[src/rtl/memshare_ibram_remap_ctrl_pkg.sv]
// Shared defaults and FSM encoding for the IB-LUT rank remap controller.
package memshare_ibram_remap_ctrl_pkg;

  localparam int SHARE_GROUP_SIZE_DEF   = 4;
  localparam int QUAN_SIZE_DEF          = 4;
  localparam int GP1_RAM_ADDR_WIDTH_DEF = 5;
  localparam int GP2_RAM_ADDR_WIDTH_DEF = 6;
  localparam int ITER_ID_WIDTH_DEF      = 5;
  localparam logic [3:0] SHARE_COL_CONFIG_DEF = 4'b1010;

  typedef enum logic [2:0] {
    IDLE  = 3'd0,
    PREP  = 3'd1,
    LOAD  = 3'd2,
    DRAIN = 3'd3,
    DONE  = 3'd4
  } remap_state_e;

  localparam logic [2:0] ST_IDLE  = IDLE;
  localparam logic [2:0] ST_PREP  = PREP;
  localparam logic [2:0] ST_LOAD  = LOAD;
  localparam logic [2:0] ST_DRAIN = DRAIN;
  localparam logic [2:0] ST_DONE  = DONE;

endpackage

[src/rtl/memshare_ibram_remap_ctrl_we_gen.sv]
// Per-VN write-enable mask: GP2 VNs accept every address, GP1 VNs only the lower GP1 range.
module memshare_ibram_remap_ctrl_we_gen
  import memshare_ibram_remap_ctrl_pkg::*;
#(
  parameter int SHARE_GROUP_SIZE   = SHARE_GROUP_SIZE_DEF,
  parameter int GP1_RAM_ADDR_WIDTH = GP1_RAM_ADDR_WIDTH_DEF,
  parameter int GP2_RAM_ADDR_WIDTH = GP2_RAM_ADDR_WIDTH_DEF,
  parameter logic [SHARE_GROUP_SIZE-1:0] SHARE_COL_CONFIG = SHARE_GROUP_SIZE'(SHARE_COL_CONFIG_DEF)
) (
  input  logic [GP2_RAM_ADDR_WIDTH-1:0] addr_i,
  output logic [SHARE_GROUP_SIZE-1:0]   we_mask_o
);

  localparam logic [GP2_RAM_ADDR_WIDTH-1:0] GP1_DEPTH =
    GP2_RAM_ADDR_WIDTH'(1 << GP1_RAM_ADDR_WIDTH);

  logic in_gp1_range;

  assign in_gp1_range = (addr_i < GP1_DEPTH);
  assign we_mask_o    = SHARE_COL_CONFIG | {SHARE_GROUP_SIZE{in_gp1_range}};

endmodule

[src/rtl/memshare_ibram_remap_ctrl.sv]
// Reload sequencer for one share-group rank of IB-LUTs: streams 2^GP2 entries into the rank while stalling reads.
module memshare_ibram_remap_ctrl
  import memshare_ibram_remap_ctrl_pkg::*;
#(
  parameter int SHARE_GROUP_SIZE   = SHARE_GROUP_SIZE_DEF,
  parameter int QUAN_SIZE          = QUAN_SIZE_DEF,
  parameter int GP1_RAM_ADDR_WIDTH = GP1_RAM_ADDR_WIDTH_DEF,
  parameter int GP2_RAM_ADDR_WIDTH = GP2_RAM_ADDR_WIDTH_DEF,
  parameter logic [SHARE_GROUP_SIZE-1:0] SHARE_COL_CONFIG = SHARE_GROUP_SIZE'(SHARE_COL_CONFIG_DEF),
  parameter int ITER_ID_WIDTH      = ITER_ID_WIDTH_DEF
) (
  input  logic                          sys_clk,
  input  logic                          rstn,
  input  logic                          start_i,
  input  logic [ITER_ID_WIDTH-1:0]      iter_id_i,
  input  logic                          ent_valid_i,
  input  logic [QUAN_SIZE-1:0]          ent_data_i,
  output logic                          ent_ready_o,
  output logic                          remap_en_n,
  output logic [GP2_RAM_ADDR_WIDTH-1:0] remap_addr_o,
  output logic [QUAN_SIZE-1:0]          remap_data_o,
  output logic [SHARE_GROUP_SIZE-1:0]   vn_we_o,
  output logic                          busy_o,
  output logic                          done_o,
  output logic [ITER_ID_WIDTH-1:0]      iter_id_o,
  output logic                          start_err_o
);

  localparam int CNT_W = GP2_RAM_ADDR_WIDTH + 1;
  localparam logic [CNT_W-1:0] CNT_LAST = CNT_W'((1 << GP2_RAM_ADDR_WIDTH) - 1);

  logic [2:0]                    state_q, state_d;
  logic [CNT_W-1:0]              cnt_q, cnt_d;
  logic [GP2_RAM_ADDR_WIDTH-1:0] addr_q, addr_d;
  logic [QUAN_SIZE-1:0]          data_q, data_d;
  logic [SHARE_GROUP_SIZE-1:0]   we_q, we_d;
  logic [ITER_ID_WIDTH-1:0]      iter_q, iter_d;
  logic                          err_q, err_d;
  logic                          beat;
  logic [SHARE_GROUP_SIZE-1:0]   we_mask;

  memshare_ibram_remap_ctrl_we_gen #(
    .SHARE_GROUP_SIZE   (SHARE_GROUP_SIZE),
    .GP1_RAM_ADDR_WIDTH (GP1_RAM_ADDR_WIDTH),
    .GP2_RAM_ADDR_WIDTH (GP2_RAM_ADDR_WIDTH),
    .SHARE_COL_CONFIG   (SHARE_COL_CONFIG)
  ) u_we_gen (
    .addr_i    (cnt_q[GP2_RAM_ADDR_WIDTH-1:0]),
    .we_mask_o (we_mask)
  );

  assign ent_ready_o = (state_q == ST_LOAD);
  assign beat        = ent_valid_i & ent_ready_o;

  always_comb begin
    state_d = state_q;
    cnt_d   = cnt_q;
    addr_d  = addr_q;
    data_d  = data_q;
    iter_d  = iter_q;
    we_d    = '0;
    // Any start outside IDLE (including the DONE cycle) is a protocol error.
    err_d   = start_i & (state_q != ST_IDLE);
    case (state_q)
      ST_IDLE: begin
        if (start_i) begin
          iter_d  = iter_id_i;
          state_d = ST_PREP;
        end
      end
      ST_PREP: begin
        cnt_d   = '0;
        state_d = ST_LOAD;
      end
      ST_LOAD: begin
        if (beat) begin
          addr_d = cnt_q[GP2_RAM_ADDR_WIDTH-1:0];
          data_d = ent_data_i;
          we_d   = we_mask;
          // Terminal beat: leave LOAD without bumping the counter, so ready drops on this edge.
          if (cnt_q == CNT_LAST) begin
            state_d = ST_DRAIN;
          end else begin
            cnt_d = cnt_q + CNT_W'(1);
          end
        end
      end
      ST_DRAIN: state_d = ST_DONE;
      ST_DONE:  state_d = ST_IDLE;
      default:  state_d = ST_IDLE;
    endcase
  end

  always_ff @(posedge sys_clk or negedge rstn) begin
    if (!rstn) begin
      state_q <= ST_IDLE;
      cnt_q   <= '0;
      addr_q  <= '0;
      data_q  <= '0;
      we_q    <= '0;
      iter_q  <= '0;
      err_q   <= 1'b0;
    end else begin
      state_q <= state_d;
      cnt_q   <= cnt_d;
      addr_q  <= addr_d;
      data_q  <= data_d;
      we_q    <= we_d;
      iter_q  <= iter_d;
      err_q   <= err_d;
    end
  end

  assign remap_en_n   = ~((state_q == ST_PREP) | (state_q == ST_LOAD) | (state_q == ST_DRAIN));
  assign busy_o       = (state_q != ST_IDLE);
  assign done_o       = (state_q == ST_DONE);
  assign remap_addr_o = addr_q;
  assign remap_data_o = data_q;
  assign vn_we_o      = we_q;
  assign iter_id_o    = iter_q;
  assign start_err_o  = err_q;

endmodule
[config.mk]
export PLATFORM = ihp-sg13g2
export DESIGN_NAME = memshare_ibram_remap_ctrl
export DESIGN_NICKNAME = d
export VERILOG_FILES = /design/src/rtl/memshare_ibram_remap_ctrl_pkg.sv /design/src/rtl/memshare_ibram_remap_ctrl_we_gen.sv /design/src/rtl/memshare_ibram_remap_ctrl.sv
export SDC_FILE = /design/constraint.sdc
export NUM_CORES = 1
export LEC_CHECK = 0
export BUFFER_PORTS_ARGS = -buffer_cell sg13g2_buf_2
export CAP_MARGIN = 20
export CORE_MARGIN = 18
export CORE_UTILIZATION = 45
export CTS_CLUSTER_DIAMETER = 30
export CTS_CLUSTER_SIZE = 5
export DETAILED_ROUTE_END_ITERATION = 12
export PLACE_DENSITY_LB_ADDON = 0.15
export SYNTH_ARGS = -nofsm -noshare
export SYNTH_HDL_FRONTEND = slang
export SYNTH_HIERARCHICAL = 1
export SYNTH_SLANG_ARGS = --single-unit
[constraint.sdc]
create_clock -name sys_clk -period 1.8 [get_ports sys_clk]
set_input_delay 0.09 -clock sys_clk [delete_from_list [all_inputs] [get_ports sys_clk]]
set_output_delay 0.09 -clock sys_clk [all_outputs]
set_load 0.03 [all_outputs]
==> results of run 1 <==
[per-stage QoR]
| stage | utilization | cell area [sq um] | power (mW) | worst slack (ps) |
|---|---|---|---|---|
| final | 0.539 | 2880 | 2.38 | 733 |
| after global routing | 0.539 | 2880 | 2.50 | 678 |
| after CTS | 0.539 | 2880 | 2.41 | 739 |
| after detailed placement | 0.513 | 2740 | 2.06 | 749 |
| after global placement | 0.513 | 2740 | 2.05 | 784 |
| after floorplan | - | 2510 | 1.88 | 932 |
[power breakdown]
group	internal, mW	switching [mW]
registers	1.21	0.105
logic	0.324	0.407
clock network	0.186	0.151
total	1.72	0.663
[sequential cells by signal, summed over array words and instances (netlist names)]
name,flops
remap_addr_o,6
cnt_q,7
start_err_o,1
iter_id_o,5
vn_we_o,4
state_q,3
remap_data_o,4
[cells by family (layout without fill, tap and decap cells)]
| logic type | count (synthesis) | in the layout |
|---|---|---|
| AND/OR/NAND/NOR | 41 | 41 |
| buffers and inverters | 13 | 59 |
| flip-flops | 30 | 30 |
| AO/OA/AOI/OAI | 19 | 19 |
| other | 1 | 2 |
| multiplexers | 15 | 15 |
[layout make-up]
cell class | instances | area, sq um
clock buffer | 9 | 131
multi-input combinational | 75 | 849
inverter | 5 | 29.0
fill | 308 | 2460
tie | 2 | 14.5
sequential | 30 | 1470
clock inverter | 2 | 10.9
timing repair buffer | 43 | 377
[final timing paths]
path | end | slack [ps] | cells after the start
max reg2reg | remap_data_o[0] | 730 | 4
max in group asynchronous | remap_addr_o[5] | 1210 | 3
min in group asynchronous | state_q[1] | 60 | 1
min reg2reg | cnt_q[6] | 300 | 2
max | remap_data_o[0] | 730 | 4
min | start_err_o | 50 | 2
[layer usage]
metal | vias to the layer above | part of all wire | global-route usage
Metal3 | 6 | 0.46 | 0.0795
Metal2 | 413 | 0.54 | 0.117
Metal5 | - | 0 | 0
Metal4 | 0 | 0.0039 | 0
Metal1 | 513 | - | -
[layout by cell type (no fill, tap or decap), drive strengths merged, types with 2 or more instances in the layout]
cell type and n:
nor2 7, nand2b 2, nand2 9, inv 7, nor2b 4, or2 2, tiehi 2, dfrbpq 30
a22oi 4, buf 52, a21oi 9, nand3 2, and2 9, mux2 15, nor3 3, o21ai 5
==> results.toml, run 1 <==
[clock_network]
tritoncts = "done"
cts_sinks = 30
cts_buffer_depth = 2
hold_buffers = 0
clockRootBuffer = "buf_4"
clk_pin_slew_ps = 40
cts_made_buffers = 9
cts_setup_buffers = 0
htree_levels = 3
cts_resized = 0
insertion_delay_ps = 210

[placement]
place_hpwl_mm = 3.02
dp_cells = 155
io_buffer_count = 36
gp_congestion = 0.467

[route]
vias = 932
vias_per_cell = 5.61
drtIter0Drc = 56
drc = 0
dr_wl_metal3_mm = 1.77
metal4WireLength_um = 15
ant_nets = 0
drtPass1Iterations = 4
drt_wl_total_mm = 3.89
avgRoutedWirePerCell_um = 23.4
wl_metal2_mm = 2.10

[timing]
worst_pin_slew_ps = 214
whs_ps = 51.2
finClkSkew_ps = 4.24
finalSetupTns_ps = 0
slew_headroom = 0.915
period_needed_ps = 1070
hold_viol = 0
fin_crit_sh = 0.593
maxSlewViolCount = 0
rsz0062_at_grt = "no"
drv_fanout = 0
fmax_ghz = 0.937
setup_viol = 0

[logic_synthesis]
synth-seq-cells = 30
yosysWarnings = 4
synth_area_leader_cell = "dfrbpq_1"
synthXorXnorAreaFrac = 0
syn_area_sq_mm = 0.00251
synth_top_area_frac = 0.586
synth_flop_cell = "dfrbpq_1"
synthDistinctLibCells = 30
synthTopCellsByArea = "dfrbpq_1 59%, mux2_1 5.8%, mux2_2 5.6%"
synth_common_cells = "30 x dfrbpq_1, 9 x and2_1, 8 x a21oi_1, 8 x mux2_1, 8 x nand2_1"
synth.most_common_cell = "dfrbpq_1"
seq_area_frac_synth = 0.586
synth_compound_area_frac = 0.0752
synthCells = 119
syn_area_per_cell_sq_um = 21.1
synth_mux_area_frac = 0.114
synthSimpleGateAreaFrac = 0.150
synth_comb_area_leader = "simple AND/OR/NAND/NOR gates"

[min_path]
min_path_type = "primary input to flip-flop"
holdCritStartpoint = "start_i"

[pwr]
leakage_nw = 168
max-vdd-ir-drop_uv = 5600
p_per_area_mw_per_mm2 = 828

[critical_path]
reg2reg_from = "state_q[1]"
crit_fanout = 8
crit_chain = "and2_1 -> and2_1 -> buf_1 -> mux2_2"
cpMostUsedCell = "and2_1"
arrival_ps = 1160
cp.buffers_inverters = 1
path_class = "flip-flop to flip-flop"
endpoint_kind = "flip-flop"
setup.worst_path.start = "state_q[1]"
slowest_delay_ps = 250
start_kind = "flip-flop"
critPathTopFamily = "simple AND/OR/NAND/NOR gates"
required_ps = 1890
slowest_stage = "dfrbpq_1"

[floorplan]
die_area_sq_mm = 0.0122
die_x_um = 111
die_h_um = 111
core_sq_mm = 0.00534
io_pins = 37
nWellTaps = 0
initial_utilization = 0.469
core.rowCount = 19

[status]
outcome = "completed"

[global_route]
overflow = 0
grt_pass1_wl_mm = 6.24
first_global_vias = 1016
antenna_found_initial = 0
track_usage = 0.0479
grt_start_max_net_pins = 9

[finish]
syn_to_final_growth_pct = 14.9
final_layout_size_suffix_gt1_frac = 0.355
diodes = 0
stdcell_count = 166
nets = 179

[run]
drv_cap = 0
(Power assumes the default switching activity.)
==> run 2, diff against run 1 <==
Clock period 1.8 ns to 1 ns, I/O delays scaled along.
==> run 2 against run 1 <==
  * Clock-buffer cell count unchanged
  * Cell count increased by 3.6%
  * Largest power group unchanged
  * Total power increased by 83%
  * Die area unchanged
  * Highest routed layer unchanged
  * Sequential cell count unchanged
  * Worst hold slack got worse by 25 ps
  * Worst setup slack got worse by 640 ps
==> results.toml, run 2 (synthesis gave the netlist of run 1 again) <==
[status]
outcome = "completed"

[pwr]
power_frac_seq = 0.532
switching_power_mw = 1.20
p_per_area_mw_per_mm2 = 1470
combPwrFrac = 0.326
max-vdd-ir-drop_uv = 6170
clkPwrFrac = 0.142
swShare = 0.276
internal_power_mw = 3.16
leakage_nw = 165

[critical_path]
required_ps = 1090
path_depth = 4
slowest_delay_ps = 180
critPathTopFamily = "simple AND/OR/NAND/NOR gates"
path_class = "flip-flop to flip-flop"
arrival_ps = 1000
r2r_cells = 4
reg2reg_slack_ps = 90
cp.buffers_inverters = 1
start_kind = "flip-flop"
cp-endpoint = "remap_addr_o[5]"
cpMostUsedCell = "and2_1"
reg2reg_from = "state_q[1]"
r2r_end = "remap_addr_o[5]"
setup.worst_path.start = "state_q[1]"
slowest_stage = "dfrbpq_1"
crit_fanout = 8
endpoint_kind = "flip-flop"
crit_chain = "and2_1 -> and2_1 -> buf_2 -> mux2_1"

[global_route]
overflow = 0
antenna_found_initial = 0
grt_start_max_net_pins = 9
track_usage = 0.0509
first_global_vias = 1029
grt_pass1_wl_mm = 6.52

[floorplan]
core_sq_mm = 0.00534
io_pins = 37
core.rowCount = 19
initial_utilization = 0.469
die_x_um = 111
nWellTaps = 0
die_h_um = 111
die_area_sq_mm = 0.0122

[min_path]
min_path_type = "primary input to flip-flop"

[placement]
gp_congestion = 0.469
place_hpwl_mm = 3.07
io_buffer_count = 36
place_ws_ps = 68.6

[finish]
syn_to_final_growth_pct = 18.2
final_layout_size_suffix_gt1_frac = 0.378
layout_common_cells = "39 x buf_2, 30 x dfrbpq_1, 9 x buf_4"
regMostFlops = "cnt_q"
utilization = 0.554
nets = 185
diodes = 0
final_common_cell = "buf_2"
largest_reg_flops = 7

[run]
drv_cap = 0

[clock_network]
cts_made_buffers = 9
tritoncts = "done"
clockRootBuffer = "buf_4"
cts_buffer_depth = 2
insertion_delay_ps = 210
htree_levels = 3
clk_pin_slew_ps = 40
cts_sinks = 30

[timing]
period_needed_ps = 907
drv_fanout = 0
finClkSkew_ps = 5.44
hold_viol = 0
slew_headroom = 0.913
maxSlewViolCount = 0
fin_crit_sh = 0.907
whs_ps = 26.2
rsz0062_at_grt = "no"
fin_ws_ps = 93.3
fmax_ghz = 1.10
finalSetupTns_ps = 0
worst_pin_slew_ps = 218
setup_viol = 0

[route]
drtPass1Iterations = 4
drc = 0
ant_nets = 0
drtIter0Drc = 43
avgRoutedWirePerCell_um = 23.7
drt_wl_total_mm = 4.08
vias_per_cell = 5.74
vias = 987
-- run 2: area by class of cell --
class                      instances  area (sq um)
clock inverter                     2          10.9
sequential                        30          1470
timing repair buffer              49           452
multi-input combinational         75           856
tie                                2          14.5
inverter                           5          29.0
fill                             301          2380
clock buffer                       9           131
-- run 2: how the worst min path moves through the flow --
stage / from / slack [ps] / cells past startpoint / end
final: iter_id_i[4] / 30 / 2 / iter_id_o[4]
after global routing: iter_id_i[0] / 7 / 2 / iter_id_o[0]
after CTS: iter_id_i[4] / 20 / 2 / iter_id_o[4]
after detailed placement: start_i / 230 / 2 / start_err_o
after global placement: start_i / 230 / 2 / start_err_o
after floorplan: start_i / 140 / 1 / start_err_o
-- run 2: what timing repair did --
item                                    CTS  global route
hold buffers                              1             0
endpoints found under the setup margin    0             6
setup buffers                             0             1
hold endpoints to repair                  1             0
gates resized for setup                   0             4
-- run 2: routing by layer --
layer,up-vias,wire length (um),track usage
Metal2,454,2140,0.121
Metal5,-,0,0
Metal1,525,-,-
Metal3,8,1900,0.0866
Metal4,0,30,0
-- run 2: worst register-to-register path, stage delays in order (launching register included) --
cell	delay, ps
dfrbpq_1	180
and2_1	100
and2_1	180
buf_2	160
mux2_1	170
-- run 2: stage by stage --
| stage | power, mW | cell area, sq um | cells |
|---|---|---|---|
| 5_1_grt | 4.59 | 2960 | 172 |
| 3_3_place_gp | 3.73 | 2790 | 159 |
| 2_1_floorplan | 3.38 | 2510 | 120 |
| 6_report | 4.36 | 2960 | 172 |
| 4_1_cts | 4.38 | 2940 | 171 |
| 3_5_place_dp | 3.76 | 2790 | 159 |
-- run 2: power by group through the flow --
stage	Combinational [mW]	Sequential, mW	Clock (mW)
4_1_cts	1.42	2.33	0.629
3_3_place_gp	1.40	2.33	0
3_5_place_dp	1.41	2.34	0
5_1_grt	1.54	2.36	0.686
6_report	1.42	2.32	0.619
2_1_floorplan	0.758	2.62	0
==> run 3, diff against run 2 <==
Settings changed: CORE_UTILIZATION 45 to 53, PLACE_DENSITY set to 0.81, PLACE_DENSITY_LB_ADDON 0.15 to unset.
==> run 3 against run 2 <==
  * Non-clock buffer count grew 6
  * Register-to-register slack lost 20 ps
  * Clock skew grew 3.0 ps
  * Design area up 0.92%
  * Combinational power about the same
  * Worst setup slack lost 25 ps
  * Wire length up 1.3%
  * Cell count rose by 3.5%
  * Sequential cell count unchanged
  * Worst hold slack got worse by 0.83 ps
  * Critical endpoint is now remap_addr_o[1]
  * Largest cell class unchanged
  * Largest power group unchanged
==> results.toml, run 3 (synthesis gave the netlist of run 1 again) <==
[status]
outcome = "completed"

[clock_network]
insertion_delay_ps = 220
tritoncts = "done"
htree_levels = 3
clk_pin_slew_ps = 50
cts_made_buffers = 9
cts_sinks = 30
clockRootBuffer = "buf_2"
cts_buffer_depth = 2

[critical_path]
path_class = "flip-flop to flip-flop"
arrival_ps = 1030
start_kind = "flip-flop"
endpoint_kind = "flip-flop"
crit_fanout = 8
required_ps = 1100

[route]
vias_per_cell = 5.56
drtIter0Drc = 50
drc = 0
vias = 989
drt_wl_total_mm = 4.13
ant_nets = 0
avgRoutedWirePerCell_um = 23.2
drtPass1Iterations = 4

[floorplan]
io_pins = 37
die_area_sq_mm = 0.0110
core_sq_mm = 0.00438
initial_utilization = 0.572
core.rowCount = 17
die_x_um = 105
nWellTaps = 0
die_h_um = 105

[global_route]
grt_util_metal4 = 0
grt_start_max_net_pins = 9
first_global_vias = 969
busiest_layer = "Metal2"
track_usage = 0.0550
metal2_usage = 0.162
antenna_found_initial = 0
overflow = 0
grt_pass1_wl_mm = 6.34
use_metal3 = 0.0701

[finish]
nets = 191
layout_common_cells = "47 x buf_2, 29 x dfrbpq_1, 10 x buf_1"
final_layout_size_suffix_gt1_frac = 0.354
diodes = 0
syn_to_final_growth_pct = 19.2
regMostFlops = "cnt_q"
final_common_cell = "buf_2"
largest_reg_flops = 7

[timing]
finClkSkew_ps = 8.42
rsz0062_at_grt = "no"
hold_viol = 0
slew_headroom = 0.927
setup_viol = 0
whs_ps = 25.3
maxSlewViolCount = 0
drv_fanout = 0
fin_crit_sh = 0.932
fmax_ghz = 1.07
period_needed_ps = 932
worst_pin_slew_ps = 183
finalSetupTns_ps = 0

[pwr]
max-vdd-ir-drop_uv = 12300
p_per_area_mw_per_mm2 = 1400
leakage_nw = 106

[placement]
place_hpwl_mm = 3.13
gp_congestion = 0.451
io_buffer_count = 36

[run]
drv_cap = 0

[min_path]
min_path_type = "primary input to flip-flop"
-- run 3: critical path, cell delays in order, from the launching register on --
cell and delay, ps:
dfrbpq_2 230, and2_1 110, and2_1 110, buf_2 150
mux2_2 200
-- run 3: final timing paths --
path | from | to | slack (ps) | cells past startpoint
worst max-delay path | state_q[1] | remap_addr_o[1] | 70 | 4
worst min-delay path | iter_id_i[0] | iter_id_o[0] | 30 | 2
worst max register to register | state_q[1] | remap_addr_o[1] | 70 | 4
worst min register to register | cnt_q[6] | cnt_q[6] | 300 | 2
max in group asynchronous | rstn | remap_addr_o[2] | 680 | 2
min in group asynchronous | rstn | state_q[1] | 60 | 1
-- run 3: per-stage QoR --
| stage | worst slack (ps) | utilization | power (mW) | area [sq um] | instances |
|---|---|---|---|---|---|
| after floorplan | 132 | - | 3.38 | 2510 | 120 |
| after global placement | 83.1 | 0.633 | 3.69 | 2770 | 159 |
| after detailed placement | 49.1 | 0.633 | 3.75 | 2770 | 159 |
| after CTS | 18.0 | 0.658 | 4.19 | 2880 | 171 |
| after global routing | 5.46 | 0.683 | 4.40 | 2990 | 178 |
| final | 68.5 | 0.683 | 4.18 | 2990 | 178 |
-- run 3: where the power goes --
group / internal [mW] / switching [mW]
clock network: 0.182 / 0.251
registers: 2.18 / 0.170
logic: 0.623 / 0.777
-- run 3: layout make-up --
type | count | area (sq um)
repair buffers | 55 | 532
flip-flops and latches | 30 | 1470
multi-input cells | 75 | 851
clock buffers | 9 | 81.6
fillers | 213 | 1390
clock inverters | 2 | 10.9
inverters | 5 | 29.0
tie cells | 2 | 14.5
-- run 3: what timing repair did --
item,CTS,global route
gates resized for setup,0,2
endpoints found under the hold margin,1,6
setup buffers,0,1
hold buffers,1,6
endpoints found under the setup margin,0,11
-- run 3: metal layers --
layer	up-vias	share of wire	routed length, um
Metal5	-	0	0
Metal1	536	-	-
Metal4	0	0.032	133
Metal3	15	0.37	1540
Metal2	438	0.60	2460
